==> src/rtl/riscv_mul_issue_ctrl_pkg.sv <==
// Shared M-extension opcode values/masks, issue FSM state type and decode helper
// for riscv_mul_issue_ctrl.
package riscv_mul_issue_ctrl_pkg;

  localparam logic [31:0] INST_MUL         = 32'h02000033;
  localparam logic [31:0] INST_MUL_MASK    = 32'hfe00707f;
  localparam logic [31:0] INST_MULH        = 32'h02001033;
  localparam logic [31:0] INST_MULH_MASK   = 32'hfe00707f;
  localparam logic [31:0] INST_MULHSU      = 32'h02002033;
  localparam logic [31:0] INST_MULHSU_MASK = 32'hfe00707f;
  localparam logic [31:0] INST_MULHU       = 32'h02003033;
  localparam logic [31:0] INST_MULHU_MASK  = 32'hfe00707f;

  typedef enum logic [1:0] {
    MULISS_IDLE,
    MULISS_ISSUE,
    MULISS_WAIT,
    MULISS_RESP
  } mul_iss_state_e;

  function automatic logic is_mul_op(input logic [31:0] op);
    return ((op & INST_MUL_MASK)    == INST_MUL)    ||
           ((op & INST_MULH_MASK)   == INST_MULH)   ||
           ((op & INST_MULHSU_MASK) == INST_MULHSU) ||
           ((op & INST_MULHU_MASK)  == INST_MULHU);
  endfunction

endpackage

==> src/rtl/riscv_mul_issue_ctrl.sv <==
// Issue/response controller for the fixed-latency riscv_multiplier, one transaction in flight.
// Optional: define RISCV_MUL_DECODE_CHECK_EN to reject non-MUL opcodes with resp_err_o.
module riscv_mul_issue_ctrl
  import riscv_mul_issue_ctrl_pkg::*;
#(
  parameter int unsigned MUL_LATENCY = 2
) (
  input  logic        clk_i,
  input  logic        rst_i,
  input  logic        req_valid_i,
  output logic        req_ready_o,
  input  logic [31:0] req_opcode_i,
  input  logic [31:0] req_pc_i,
  input  logic [4:0]  req_rd_idx_i,
  input  logic [31:0] req_ra_operand_i,
  input  logic [31:0] req_rb_operand_i,
  input  logic        stall_i,
  output logic        opcode_valid_o,
  output logic [31:0] opcode_opcode_o,
  output logic [31:0] opcode_pc_o,
  output logic        opcode_invalid_o,
  output logic [4:0]  opcode_rd_idx_o,
  output logic [4:0]  opcode_ra_idx_o,
  output logic [4:0]  opcode_rb_idx_o,
  output logic [31:0] opcode_ra_operand_o,
  output logic [31:0] opcode_rb_operand_o,
  output logic        hold_o,
  input  logic [31:0] writeback_value_i,
  input  logic        busy_i,
  output logic        resp_valid_o,
  input  logic        resp_ready_i,
  output logic [31:0] resp_value_o,
  output logic [4:0]  resp_rd_idx_o,
  output logic [31:0] resp_pc_o,
  output logic        resp_err_o
);

  mul_iss_state_e state_q;
  logic [2:0]     cnt_q;
  logic           decode_err;

`ifdef RISCV_MUL_DECODE_CHECK_EN
  assign decode_err = !is_mul_op(req_opcode_i);
`else
  assign decode_err = 1'b0;
`endif

  // Ready is masked by reset so nothing can be accepted while rst_i is low.
  assign req_ready_o      = rst_i && (state_q == MULISS_IDLE) && !busy_i && !stall_i;
  assign hold_o           = stall_i;
  assign opcode_invalid_o = 1'b0;
  assign opcode_ra_idx_o  = opcode_opcode_o[19:15];
  assign opcode_rb_idx_o  = opcode_opcode_o[24:20];

  always_ff @(posedge clk_i) begin
    if (!rst_i) begin
      state_q             <= MULISS_IDLE;
      cnt_q               <= '0;
      opcode_valid_o      <= 1'b0;
      opcode_opcode_o     <= '0;
      opcode_pc_o         <= '0;
      opcode_rd_idx_o     <= '0;
      opcode_ra_operand_o <= '0;
      opcode_rb_operand_o <= '0;
      resp_valid_o        <= 1'b0;
      resp_value_o        <= '0;
      resp_rd_idx_o       <= '0;
      resp_pc_o           <= '0;
      resp_err_o          <= 1'b0;
    end else begin
      case (state_q)
        MULISS_IDLE: begin
          if (req_valid_i && req_ready_o) begin
            opcode_opcode_o     <= req_opcode_i;
            opcode_pc_o         <= req_pc_i;
            opcode_rd_idx_o     <= req_rd_idx_i;
            opcode_ra_operand_o <= req_ra_operand_i;
            opcode_rb_operand_o <= req_rb_operand_i;
            if (decode_err) begin
              // Rejected opcodes bypass the multiplier and answer on the next cycle.
              resp_valid_o  <= 1'b1;
              resp_value_o  <= '0;
              resp_rd_idx_o <= req_rd_idx_i;
              resp_pc_o     <= req_pc_i;
              resp_err_o    <= 1'b1;
              state_q       <= MULISS_RESP;
            end else begin
              opcode_valid_o <= 1'b1;
              state_q        <= MULISS_ISSUE;
            end
          end
        end
        MULISS_ISSUE: begin
          if (!stall_i) begin
            opcode_valid_o <= 1'b0;
            cnt_q          <= 3'(MUL_LATENCY);
            state_q        <= MULISS_WAIT;
          end
        end
        MULISS_WAIT: begin
          if (!stall_i) begin
            if (cnt_q == 3'd1) begin
              resp_valid_o  <= 1'b1;
              resp_value_o  <= writeback_value_i;
              resp_rd_idx_o <= opcode_rd_idx_o;
              resp_pc_o     <= opcode_pc_o;
              resp_err_o    <= 1'b0;
              state_q       <= MULISS_RESP;
            end else begin
              cnt_q <= cnt_q - 3'd1;
            end
          end
        end
        MULISS_RESP: begin
          if (resp_ready_i) begin
            resp_valid_o <= 1'b0;
            state_q      <= MULISS_IDLE;
          end
        end
        default: state_q <= MULISS_IDLE;
      endcase
    end
  end

endmodule

==> config.mk <==
export PLATFORM = ihp-sg13g2
export DESIGN_NAME = riscv_mul_issue_ctrl
export DESIGN_NICKNAME = d
export VERILOG_FILES = /design/src/rtl/riscv_mul_issue_ctrl_pkg.sv /design/src/rtl/riscv_mul_issue_ctrl.sv
export SDC_FILE = /design/constraint.sdc
export NUM_CORES = 1
export LEC_CHECK = 0
export ABC_CLOCK_PERIOD_IN_PS = 1600
export BUFFER_PORTS_ARGS = -buffer_cell sg13g2_buf_2
export CAP_MARGIN = 5
export CELL_PAD_IN_SITES_DETAIL_PLACEMENT = 1
export CELL_PAD_IN_SITES_GLOBAL_PLACEMENT = 1
export CORE_UTILIZATION = 25
export CTS_BUF_LIST = sg13g2_buf_16
export CTS_CLUSTER_DIAMETER = 120
export CTS_CLUSTER_SIZE = 6
export DETAILED_ROUTE_END_ITERATION = 10
export PLACE_DENSITY_LB_ADDON = 0.1
export SKIP_LAST_GASP = 1
export SLEW_MARGIN = 20
export SYNTH_ARGS = -nofsm -noshare
export SYNTH_HDL_FRONTEND = slang
export SYNTH_SLANG_ARGS = --single-unit
==> constraint.sdc <==
create_clock -name clk_i -period 1.6 [get_ports clk_i]
set_input_delay 0.24 -clock clk_i [delete_from_list [all_inputs] [get_ports clk_i]]
set_output_delay 0.24 -clock clk_i [all_outputs]
set_load 0.05 [all_outputs]
=== Word level (Yosys, flattened, before mapping) ===
Index checks and enable logic that the tools add are counted.

* Bits in registers: 209
* Input port bits: 171
* Output and inout port bits: 218
* Logic and storage cells: 57

* Add/subtract/negate cells: 1
* Equal/unequal tests: 10
* Mux-type cells: 17
* Bitwise logic cells: 1
* Reductions and logical operators: 16

{| class="wikitable"
|+ Operator list
! operator !! number
|-
| $mux 2 || 5
|-
| $ne 2x2->1 const B || 5
|-
| $mux 3 || 3
|-
| $pmux 2 s4 || 1
|-
| $reduce_and 4->1 || 2
|-
| $pmux 3 s2 || 1
|-
| $reduce_and 3->1 || 2
|-
| $reduce_bool 2->1 || 3
|-
| $mux 1 || 5
|-
| $reduce_and 5->1 || 1
|-
| $eq 2x2->1 const B || 2
|-
| $logic_and 1x1->1 || 4
|-
| $pmux 1 s2 || 2
|-
| $eq 3x1->1 const B || 1
|-
| $sub 3x1->3 const B || 1
|-
| $eq 2x1->1 const B || 1
|-
| $logic_not 1->1 || 2
|-
| $logic_not 2->1 || 1
|-
| $ne 2x1->1 const B || 1
|-
| $reduce_and 2->1 || 1
|-
| $not 1->1 || 1
|}

=== Logic depth before layout (Yosys ltp) ===
Gate-level depths: netlist of the first run.

* Word-level depth: 7
* Depth in mapped cells: 8
* Mapped depth without buffers: 4

=== Worst setup path after synthesis of the first run ===
OpenSTA, ideal clock, no wires.

* Path type: input to output
* Start point: in rst_i
* End point: out req_ready_o
* Arrival: 917 ps
* Data required time: 1360 ps
* Path slack: 443 ps
* Stages on the path: 4
* Buffers on the path: 3
* Cells stage by stage: buf_1 -> buf_1 -> buf_1 -> and3_1

* Cells in the longest elaborated chain, start to end: 3

{| class="wikitable"
|+ Ends and longest elaborated chain
! element !! RTL line !! RTL
|-
| from (decl) || riscv_mul_issue_ctrl.sv:9 || <nowiki>input logic rst_i,</nowiki>
|-
| $logic_and 1x1->1 (3 in a row) || riscv_mul_issue_ctrl.sv:49 || <nowiki>assign req_ready_o = rst_i && (state_q == MULISS_IDLE) && !busy_i && !stall_i;</nowiki>
|-
| to (decl) || riscv_mul_issue_ctrl.sv:11 || <nowiki>output logic req_ready_o,</nowiki>
|}

No other way between the ends.

=== Worst setup path after layout of the first run ===
* Start point: reg cnt_q[1]
* End point: reg resp_pc_o[4]

* Cells in the longest elaborated chain, start to end: 2

{| class="wikitable"
|+ Ends and longest elaborated chain
! element !! RTL line !! RTL
|-
| from (decl) || riscv_mul_issue_ctrl.sv:39 || <nowiki>logic [2:0] cnt_q;</nowiki>
|-
| from (signal assigned) || riscv_mul_issue_ctrl.sv:96 || <nowiki>cnt_q <= 3'(MUL_LATENCY);</nowiki>
|-
| from (signal assigned) || riscv_mul_issue_ctrl.sv:110 || <nowiki>cnt_q <= cnt_q - 3'd1;</nowiki>
|-
| $eq 3x1->1 || riscv_mul_issue_ctrl.sv:102 || <nowiki>if (cnt_q == 3'd1) begin</nowiki>
|-
| $reduce_and 3->1 (no line) || -- ||
|-
| to (signal assigned) || riscv_mul_issue_ctrl.sv:84 || <nowiki>resp_pc_o <= req_pc_i;</nowiki>
|-
| to (signal assigned) || riscv_mul_issue_ctrl.sv:106 || <nowiki>resp_pc_o <= opcode_pc_o;</nowiki>
|-
| to (decl) || riscv_mul_issue_ctrl.sv:34 || <nowiki>output logic [31:0] resp_pc_o,</nowiki>
|}

No other way between the ends.
A chain may end at the register's enable or synchronous reset.

==> results of run 1 <==
[power by group]
group          total (mW)  switching (mW)  internal (mW)
combinational       0.759           0.516          0.242
sequential           7.29          0.0531           7.24
clock                6.35            1.90           4.45
[state kept, by name, summed over array words and instances (netlist names)]
signal and count:
resp_valid_o 1, opcode_valid_o 1, opcode_pc_o 32, resp_rd_idx_o 5, cnt_q 3, opcode_rd_idx_o 5, state_q 2, opcode_opcode_o 32
opcode_rb_operand_o 32, resp_pc_o 32, resp_value_o 32, opcode_ra_operand_o 32
[worst min-delay path by stage]
stage,cells after the start,to,from,slack (ns)
6_report,3,resp_value_o[3]$_SDFFE_PN0P_,writeback_value_i[3],0.14
3_5_place_dp,2,opcode_ra_operand_o[13]$_SDFFE_PN0P_,opcode_ra_operand_o[13]$_SDFFE_PN0P_,0.28
5_1_grt,3,resp_value_o[16]$_SDFFE_PN0P_,writeback_value_i[16],0.08
3_3_place_gp,2,opcode_rb_operand_o[30]$_SDFFE_PN0P_,opcode_rb_operand_o[30]$_SDFFE_PN0P_,0.28
4_1_cts,3,resp_value_o[3]$_SDFFE_PN0P_,writeback_value_i[3],0.09
2_1_floorplan,2,cnt_q[2]$_SDFFE_PN0P_,cnt_q[2]$_SDFFE_PN0P_,0.29
[routing by layer]
metal   vias to the layer above  global-route usage [%]  wire length [um]
Metal3                       14                    11.8             22800
Metal1                     4377                       -                 -
Metal2                     3431                    14.6             22900
Metal5                        -                       0                 0
Metal4                        0                       0               162
[cell families after synthesis]
kind of cell | count (synthesis) | share of synthesized area (%)
xor gates and xnor gates | 1 | 0.0830
other | 2 | 0.0830
buffers and inverters | 223 | 12.4
and+or+nand+nor | 294 | 15.8
muxes | 1 | 0.104
AOI/OAI and AO/OA | 216 | 12.9
DFF | 209 | 58.6
[cell type report]
type / instances / area share [%]
clock buffer: 49 / 9.15
clock inverter: 1 / 0.0224
tie: 211 / 6.30
sequential: 209 / 42.1
inverter: 138 / 3.09
timing repair buffer: 505 / 18.4
multi-input combinational: 512 / 20.8
[layout by cell type, fill, tap and decap left out]
cell	n
nor4_1	1
nand2b_1	71
a21oi_1	23
and4_1	1
a21oi_2	55
nand2_1	12
mux2_1	1
buf_8	4
nor2_2	1
buf_1	96
nor2_1	4
tielo	2
and3_1	2
inv_1	139
nand3b_1	1
nand2_2	59
nor2b_1	2
dfrbpq_1	209
tiehi	209
nor3_1	3
or2_1	2
buf_4	3
nand3_1	134
buf_2	402
xor2_1	1
o21ai_1	137
nand4_1	1
a22oi_1	1
buf_16	49
[worst min-delay path: cells and delay by family]
kind,cells,cell delay (ns)
simple gates,1,0.03
buf+inv,1,0.06
compound gates,1,0.04
[metrics by stage]
stage	util (%)	cell area, sq um	setup WS (ns)	cells	hold slack, ns
final	35.3	24300	0.279	1625	0.136
after global routing	35.3	24300	0.166	1625	0.0847
after CTS	35.3	24300	0.271	1625	0.0855
after detailed placement	32.0	22100	0.196	1575	0.280
after global placement	32.0	22100	0.230	1575	0.277
after floorplan	-	19000	0.443	1155	0.285
==> results.sh, run 1 <==
export IMPL_hold_buffers=0
export IMPL_path_depth=6
export IMPL_clockBufferDepth=3
export IMPL_reg2reg_slack_ns=0.28
export IMPL_peakVddDrop_v=0.0153
export IMPL_cts_root_buf="buf_16"
export IMPL_clk_latency_ns=0.27
export IMPL_setup_worst_path_end="resp_pc_o[4]$_SDFFE_PN0P_"
export IMPL_tightest_slew_ns=0.287
export IMPL_antenna_found_initial=0
export IMPL_routed_via_density=4.81
export IMPL_syn_cell_area_sq_mm=0.0175
export IMPL_path_max_fanout=7
export IMPL_grt_pass1_vias=8987
export IMPL_yosysSeqAreaShare_pct=58.6
export IMPL_yosysMostFrequentCell="dfrbpq_1"
export IMPL_timing_hold_violations_final=0
export IMPL_cts_num_sinks=209
export IMPL_status="complete, no violations"
export IMPL_relSlewSlack_pct=88.6
export IMPL_area_growth_pct=38.9
export IMPL_crit_start="cnt_q[1]$_SDFFE_PN0P_"
export IMPL_numCtsBuffers=44
export IMPL_seqCellArea_sq_mm=0.0102
export IMPL_finalNetCount=1792
export IMPL_avgSynthCellArea_sq_um=18.5
export IMPL_die_area_sq_mm=0.0897
export IMPL_dpl_hpwl_mm=37.6
export IMPL_vias=7822
export IMPL_ys_seq_elements=209
export IMPL_tns_ns=0
export IMPL_detail_route_wl_per_cell_um=28.2
export IMPL_synth_top_area_share_pct=58.6
export IMPL_ys_flop_type="dfrbpq_1"
export IMPL_num_io_pins=389
export IMPL_reg2regPathDepth=6
export IMPL_multi_input_area_sq_mm=0.00506
export IMPL_antenna_left=0
export IMPL_maxCapViolations=0
export IMPL_ys_top_cells_by_count="209 x dfrbpq_1, 138 x inv_1, 137 x o21ai_1"
export IMPL_post_cts_setup_buffers=0
export IMPL_clk_pin_slew_ns=0.02
export IMPL_grt_max_degree=9
export IMPL_synthCells=946
export IMPL_track_usage_pct=6.56
export IMPL_yosysWarnings=1
export IMPL_drv_fanout=0
export IMPL_critPathTopFamily="simple AND/OR/NAND/NOR gates"
export IMPL_tap_cells=0
export IMPL_drive_above_1_share_pct=35.3
export IMPL_fp_dieW_um=299
export IMPL_min_path_type="in2reg"
export IMPL_fillerInstances=4925
export IMPL_h_tree_depth=3
export IMPL_fin_crit_sh_pct=82.6
export IMPL_critPathMaxStageDelay_ns=0.24
export IMPL_routed_wl_mm=45.9
export IMPL_place_congestion=0.570
export IMPL_cts_tree="done"
export IMPL_diodes=0
export IMPL_finalPower_mw=14.4
export IMPL_finalMaxSlewViolations=0
export IMPL_initial_core_util_pct=25.4
export IMPL_num_rows=69
export IMPL_crit_buf_inv=2
export IMPL_crit_path_start_kind="flip-flop"
export IMPL_dr_first_iter_drc_count=260
export IMPL_r2r_end="resp_pc_o[4]$_SDFFE_PN0P_"
export IMPL_cp_cell_sequence="nor2_1 > and4_1 > buf_1 > buf_1 > nand2b_1 > a21oi_2"
export IMPL_gr_total_overflow=0
export IMPL_synth_distinct_cells=29
export IMPL_cts_resized=0
export IMPL_crit_top_cell="buf_1"
export IMPL_skew_ns=0.00920
export IMPL_setup_viol=0
export IMPL_layout_min_cycle_time_ns=1.32
export IMPL_rr_startpoint="cnt_q[1]$_SDFFE_PN0P_"
export IMPL_rsz0062_at_grt="no"
export IMPL_critPathArrivalTime_ns=1.46
export IMPL_drc=0
export IMPL_crit_slowest_cell="and4_1"
export IMPL_die_y_um=299
export IMPL_io_buffers=386
export IMPL_synth_top_area_cell="dfrbpq_1"
export IMPL_powerDensity_mw_per_mm2=593
export IMPL_p_leak_nw=2790
export IMPL_ys_top_cells_by_area="dfrbpq_1 59%, o21ai_1 7.1%, nand3_1 7.0%, a21oi_2 4.6%, inv_1 4.3%"
export IMPL_grt_pass1_wl_mm=66.9
export IMPL_clock_fmax_mhz=757
export IMPL_fp_coreArea_sq_mm=0.0689
export IMPL_criticalPathCategory="reg2reg"
export IMPL_dr_pass1_iters=4
export IMPL_worstPathRequired_ns=1.74
export IMPL_crit_path_end_kind="flip-flop"
No activity file was read; power rests on OpenSTA's default activity.
==> inputs of run 2 (changes only) <==
- ABC_AREA: not set -> 1
- ABC_CLOCK_PERIOD_IN_PS: 1600 -> 1300
- clock period: 1.6 -> 1.3 ns (I/O delays scaled with it)
==> run 2 against run 1 <==
Net effect:
- cell area increased by 5.1%
- core utilization is essentially flat
- total power is 34% higher
- sequential share of layout area is 2.0 points lower
- register-to-register slack lost 0.19 ns
- clock power grew 23%
- synthesized cell count increased by 2.2%
- combinational power increased to 2.8 times the previous value
- wire length up 11%
- sequential cell count is the same
- global-route usage is 0.49 points higher
- clock skew down 0.0016 ns
==> results.sh, run 2 <==
export IMPL_timing_hold_violations_final=0
export IMPL_tap_cells=0
export IMPL_dr_first_iter_drc_count=264
export IMPL_place_congestion=0.553
export IMPL_drive_above_1_share_pct=43.2
export IMPL_yosysWarnings=1
export IMPL_ys_flop_type="dfrbpq_1"
export IMPL_numCtsBuffers=44
export IMPL_antenna_left=0
export IMPL_detail_route_wl_per_cell_um=30.5
export IMPL_min_path_type="in2reg"
export IMPL_place_area_sq_mm=0.0232
export IMPL_drc=0
export IMPL_vias=8184
export IMPL_min_from="writeback_value_i[23]"
export IMPL_dr_pass1_iters=4
export IMPL_relSlewSlack_pct=89.5
export IMPL_dp_cells=1609
export IMPL_tightest_slew_ns=0.263
export IMPL_most_common_layout_cells="418 x buf_2, 209 x dfrbpq_1, 209 x tiehi, 203 x nor2_1, 76 x buf_1"
export IMPL_setup_viol=0
export IMPL_hold_buffers=0
export IMPL_grt_max_degree=9
export IMPL_fin_util_pct=35.2
export IMPL_powerDensity_mw_per_mm2=756
export IMPL_clk_latency_ns=0.27
export IMPL_finalNetCount=1833
export IMPL_rr_startpoint="cnt_q[0]$_SDFFE_PN0P_"
export IMPL_clk_pin_slew_ns=0.02
export IMPL_ys_top_cells_by_area="dfrbpq_1 56%, nor2_1 8.1%, nor3_2 6.3%, nor2_2 4.4%, nand2_2 4.2%"
export IMPL_ys_seq_elements=209
export IMPL_synth_top_area_cell="dfrbpq_1"
export IMPL_yosysSeqAreaShare_pct=56.1
export IMPL_worstPathRequired_ns=1.44
export IMPL_grt_pass1_wl_mm=73.9
export IMPL_finalPower_mw=19.3
export IMPL_dr_wl_metal3_mm=24.5
export IMPL_avgSynthCellArea_sq_um=18.9
export IMPL_synth_distinct_cells=25
export IMPL_fin_cells=1666
export IMPL_diodes=0
export IMPL_num_io_pins=389
export IMPL_cts_num_sinks=209
export IMPL_crit_path_start_kind="flip-flop"
export IMPL_finalMaxSlewViolations=0
export IMPL_criticalPathCategory="reg2reg"
export IMPL_syn_cell_area_sq_mm=0.0183
export IMPL_area_growth_pct=39.8
export IMPL_routed_wl_mm=50.7
export IMPL_layout_cells_most_common="buf_2"
export IMPL_die_y_um=305
export IMPL_skew_ns=0.00759
export IMPL_stdcell_area_sq_mm=0.0255
export IMPL_fin_crit_sh_pct=93.1
export IMPL_cts_root_buf="buf_16"
export IMPL_clock_fmax_mhz=826
export IMPL_wl_metal2_mm=26.1
export IMPL_p_leak_nw=2950
export IMPL_crit_start="cnt_q[0]$_SDFFE_PN0P_"
export IMPL_maxCapViolations=0
export IMPL_grt_pass1_vias=9592
export IMPL_track_usage_pct=7.05
export IMPL_ys_top_cells_by_count="209 x dfrbpq_1, 203 x nor2_1, 74 x a21oi_1"
export IMPL_critPathArrivalTime_ns=1.35
export IMPL_synthCells=967
export IMPL_yosysMostFrequentCell="dfrbpq_1"
export IMPL_dpl_hpwl_mm=41.2
export IMPL_num_rows=71
export IMPL_clockBufferDepth=3
export IMPL_peakVddDrop_v=0.00949
export IMPL_die_area_sq_mm=0.0932
export IMPL_layout_min_cycle_time_ns=1.21
export IMPL_path_max_fanout=6
export IMPL_fp_coreArea_sq_mm=0.0724
export IMPL_synth_top_area_share_pct=56.1
export IMPL_antenna_found_initial=0
export IMPL_crit_path_end_kind="flip-flop"
export IMPL_fp_dieW_um=305
export IMPL_dr_wl_metal4_um=183
export IMPL_status="complete, no violations"
export IMPL_initial_core_util_pct=25.2
export IMPL_io_buffers=386
export IMPL_gr_total_overflow=0
export IMPL_cts_tree="done"
export IMPL_h_tree_depth=3
export IMPL_routed_via_density=4.91
export IMPL_drv_fanout=0
export IMPL_whs_ns=0.112
run 2: kinds of logic after synthesis:
group	count (synthesis)	share of synthesized area, %
buffers and inverters	99	9.00
other	2	0.0795
DFF	209	56.1
AOI/OAI and AO/OA	77	3.86
xor gates and xnor gates	3	0.239
and+or+nand+nor	577	30.7
run 2: final timing paths:
path                                    to  slack [ns]  cells past startpoint
max             resp_pc_o[24]$_SDFFE_PN0P_        0.09                     11
min          resp_value_o[23]$_SDFFE_PN0P_        0.11                      3
max reg2reg     resp_pc_o[24]$_SDFFE_PN0P_        0.09                     11
min reg2reg   resp_value_o[7]$_SDFFE_PN0P_        0.30                      2
run 2: area by class of cell:
type	count	area [sq um]
Tie cell	211	1530
Clock buffer	49	2220
Sequential cell	209	10200
Clock inverter	1	5.44
Fill cell	5152	46900
Timing Repair Buffer	530	5100
Multi-Input combinational cell	657	6360
Inverter	9	67.1
run 2: per-layer routing:
layer / vias to the layer above / global-route usage [%] / part of all wire [%]
Metal5: - / 0 / 0
Metal3: 20 / 12.5 / 48
Metal4: 0 / 0 / 0.36
Metal1: 4532 / - / -
Metal2: 3632 / 16.0 / 51
run 2: timing repair:
item                       4_1_cts  5_1_grt
gates resized for setup          3        8
cloned                           0        0
pin swaps                        1        2
setup buffers                    1        6
setup endpoints to repair       16       94
run 2: through the flow:
step	setup TNS (ns)	worst slack [ns]
6_report	0	0.0899
3_3_place_gp	-1.25	-0.0598
5_1_grt	-0.0220	-0.00776
4_1_cts	0	0.00177
3_5_place_dp	-3.76	-0.213
2_1_floorplan	0	0.319
run 2: report_power, final:
group	total, mW	internal [mW]	switching (mW)
combinational	2.13	0.744	1.39
clock	7.83	5.47	2.35
sequential	9.34	9.18	0.163
total	19.3	15.4	3.91
run 2: worst max-delay path, cell delays in order (launching register included):
cell	delay (ns)
dfrbpq_1	0.20
inv_1	0.08
nor2_2	0.07
nand2_2	0.07
nor2_2	0.11
nand2_2	0.11
buf_1	0.10
buf_1	0.08
buf_8	0.09
buf_4	0.10
nand2_2	0.03
a21oi_1	0.05
==> inputs of run 3 (changes only) <==
- ABC_CLOCK_PERIOD_IN_PS: 1300 -> 1500
- clock period: 1.3 -> 1.5 ns (I/O delays scaled with it)
==> run 3 against run 2 <==
Net effect:
- register-to-register slack better by 0.11 ns
- cell area down 1.5%
- die area stayed put
- count of clock-buffer cells in the layout unchanged
- first-iteration DRC count decreased by 0.76%
==> results.sh, run 3 (synthesis gave the netlist of run 2 again) <==
export IMPL_status="complete, no violations"
export IMPL_layout_cells_most_common="buf_2"
export IMPL_path_max_fanout=8
export IMPL_cp_cell_sequence="nor2_2 > nand3_1 > buf_1 > inv_8 > buf_4 > buf_1 > nor2_2 > nor3_2"
export IMPL_antenna_left=0
export IMPL_worstPathRequired_ns=1.63
export IMPL_fp_dieW_um=305
export IMPL_grt_max_degree=9
export IMPL_critPathArrivalTime_ns=1.43
export IMPL_critPathMaxStageDelay_ns=0.25
export IMPL_initial_core_util_pct=25.2
export IMPL_peakVddDrop_v=0.0117
export IMPL_cts_root_buf="buf_16"
export IMPL_grt_pass1_vias=9479
export IMPL_dpl_hpwl_mm=40.9
export IMPL_setup_viol=0
export IMPL_track_usage_pct=6.95
export IMPL_clk_pin_slew_ns=0.02
export IMPL_antenna_found_initial=0
export IMPL_p_leak_nw=2970
export IMPL_io_buffers=386
export IMPL_finalPower_mw=16.6
export IMPL_path_depth=8
export IMPL_vias=8155
export IMPL_tightest_slew_ns=0.260
export IMPL_diodes=0
export IMPL_finalNetCount=1823
export IMPL_routed_via_density=4.92
export IMPL_fp_coreArea_sq_mm=0.0724
export IMPL_post_cts_setup_buffers=0
export IMPL_relSlewSlack_pct=89.6
export IMPL_reg2regPathDepth=8
export IMPL_dr_pass1_iters=4
export IMPL_drc=0
export IMPL_crit_buf_inv=4
export IMPL_skew_ns=0.00461
export IMPL_clk_latency_ns=0.26
export IMPL_h_tree_depth=3
export IMPL_critPathTopFamily="buffers and inverters"
export IMPL_min_path_type="in2reg"
export IMPL_finalMaxSlewViolations=0
export IMPL_fin_util_pct=34.7
export IMPL_numCtsBuffers=44
export IMPL_num_io_pins=389
export IMPL_grt_pass1_wl_mm=73.3
export IMPL_most_common_layout_cells="413 x buf_2, 209 x dfrbpq_1, 209 x tiehi, 203 x nor2_1, 92 x buf_1"
export IMPL_clock_fmax_mhz=769
export IMPL_powerDensity_mw_per_mm2=661
export IMPL_hold_buffers=0
export IMPL_tap_cells=0
export IMPL_crit_slowest_cell="dfrbpq_1"
export IMPL_routed_wl_mm=50.0
export IMPL_cts_resized=0
export IMPL_whs_ns=0.147
export IMPL_gr_total_overflow=0
export IMPL_crit_path_start_kind="flip-flop"
export IMPL_tns_ns=0
export IMPL_cts_num_sinks=209
export IMPL_die_area_sq_mm=0.0932
export IMPL_hold_path_depth=3
export IMPL_fin_cells=1656
export IMPL_timing_hold_violations_final=0
export IMPL_place_congestion=0.551
export IMPL_drv_fanout=0
export IMPL_maxCapViolations=0
export IMPL_layout_min_cycle_time_ns=1.30
export IMPL_dp_cells=1606
export IMPL_area_growth_pct=37.7
export IMPL_fillerInstances=5173
export IMPL_detail_route_wl_per_cell_um=30.2
export IMPL_rsz0062_at_grt="no"
export IMPL_die_y_um=305
export IMPL_dr_first_iter_drc_count=262
export IMPL_crit_path_end_kind="flip-flop"
export IMPL_num_rows=71
export IMPL_cts_tree="done"
export IMPL_drive_above_1_share_pct=41.9
export IMPL_criticalPathCategory="reg2reg"
export IMPL_fin_crit_sh_pct=86.7
export IMPL_clockBufferDepth=3
==> run 3: changes by cell type in the layout (fill, tap and decap cells not counted) <==
cell and delta:
buf_1 +16, buf_16 -1, buf_2 -5, buf_4 -6, buf_8 -14
==> run 3: layer usage <==
metal,wire (um),vias to the layer above,track usage (%)
Metal1,-,4509,-
Metal2,25600,3636,15.8
Metal3,24300,8,12.3
Metal4,65,2,0
Metal5,57,-,0
==> run 3: worst min-delay path: cells and delay by family <==
kind,cells,cell delay [ns]
buf+inv,1,0.06
simple gates,1,0.04
compound gates,1,0.05
==> run 3: final cells by class <==
class / count / area [sq um] / share of cell area [%]
Tie cell: 211 / 1530 / 6.09
Multi-Input combinational cell: 657 / 6360 / 25.3
Clock buffer: 49 / 2220 / 8.85
Clock inverter: 1 / 5.44 / 0.0217
Sequential cell: 209 / 10200 / 40.7
Timing Repair Buffer: 520 / 4700 / 18.7
Inverter: 9 / 67.1 / 0.267
==> run 3: worst paths after layout <==
| path | slack [ns] | startpoint | end |
|---|---|---|---|
| setup / recovery | 0.20 | state_q[0]$_SDFFE_PN0P_ | opcode_rb_operand_o[10]$_SDFFE_PN0P_ |
| hold / removal | 0.15 | writeback_value_i[28] | resp_value_o[28]$_SDFFE_PN0P_ |
| setup reg to reg | 0.20 | state_q[0]$_SDFFE_PN0P_ | opcode_rb_operand_o[10]$_SDFFE_PN0P_ |
| hold reg to reg | 0.30 | resp_pc_o[21]$_SDFFE_PN0P_ | resp_pc_o[21]$_SDFFE_PN0P_ |
==> run 3: power by group <==
| group | total (mW) | switching [mW] | internal (mW) |
|---|---|---|---|
| sequential | 8.11 | 0.156 | 7.95 |
| clock | 6.77 | 2.02 | 4.74 |
| combinational | 1.74 | 1.17 | 0.576 |
==> run 3: metrics by stage <==
| stage | worst slack (ns) | area, sq um |
|---|---|---|
| floorplan | 0.459 | 19800 |
| global route | 0.0415 | 25100 |
| finish | 0.200 | 25100 |
| global placement | 0.121 | 22900 |
| CTS | 0.157 | 25100 |
| detailed placement | 0.0973 | 22900 |
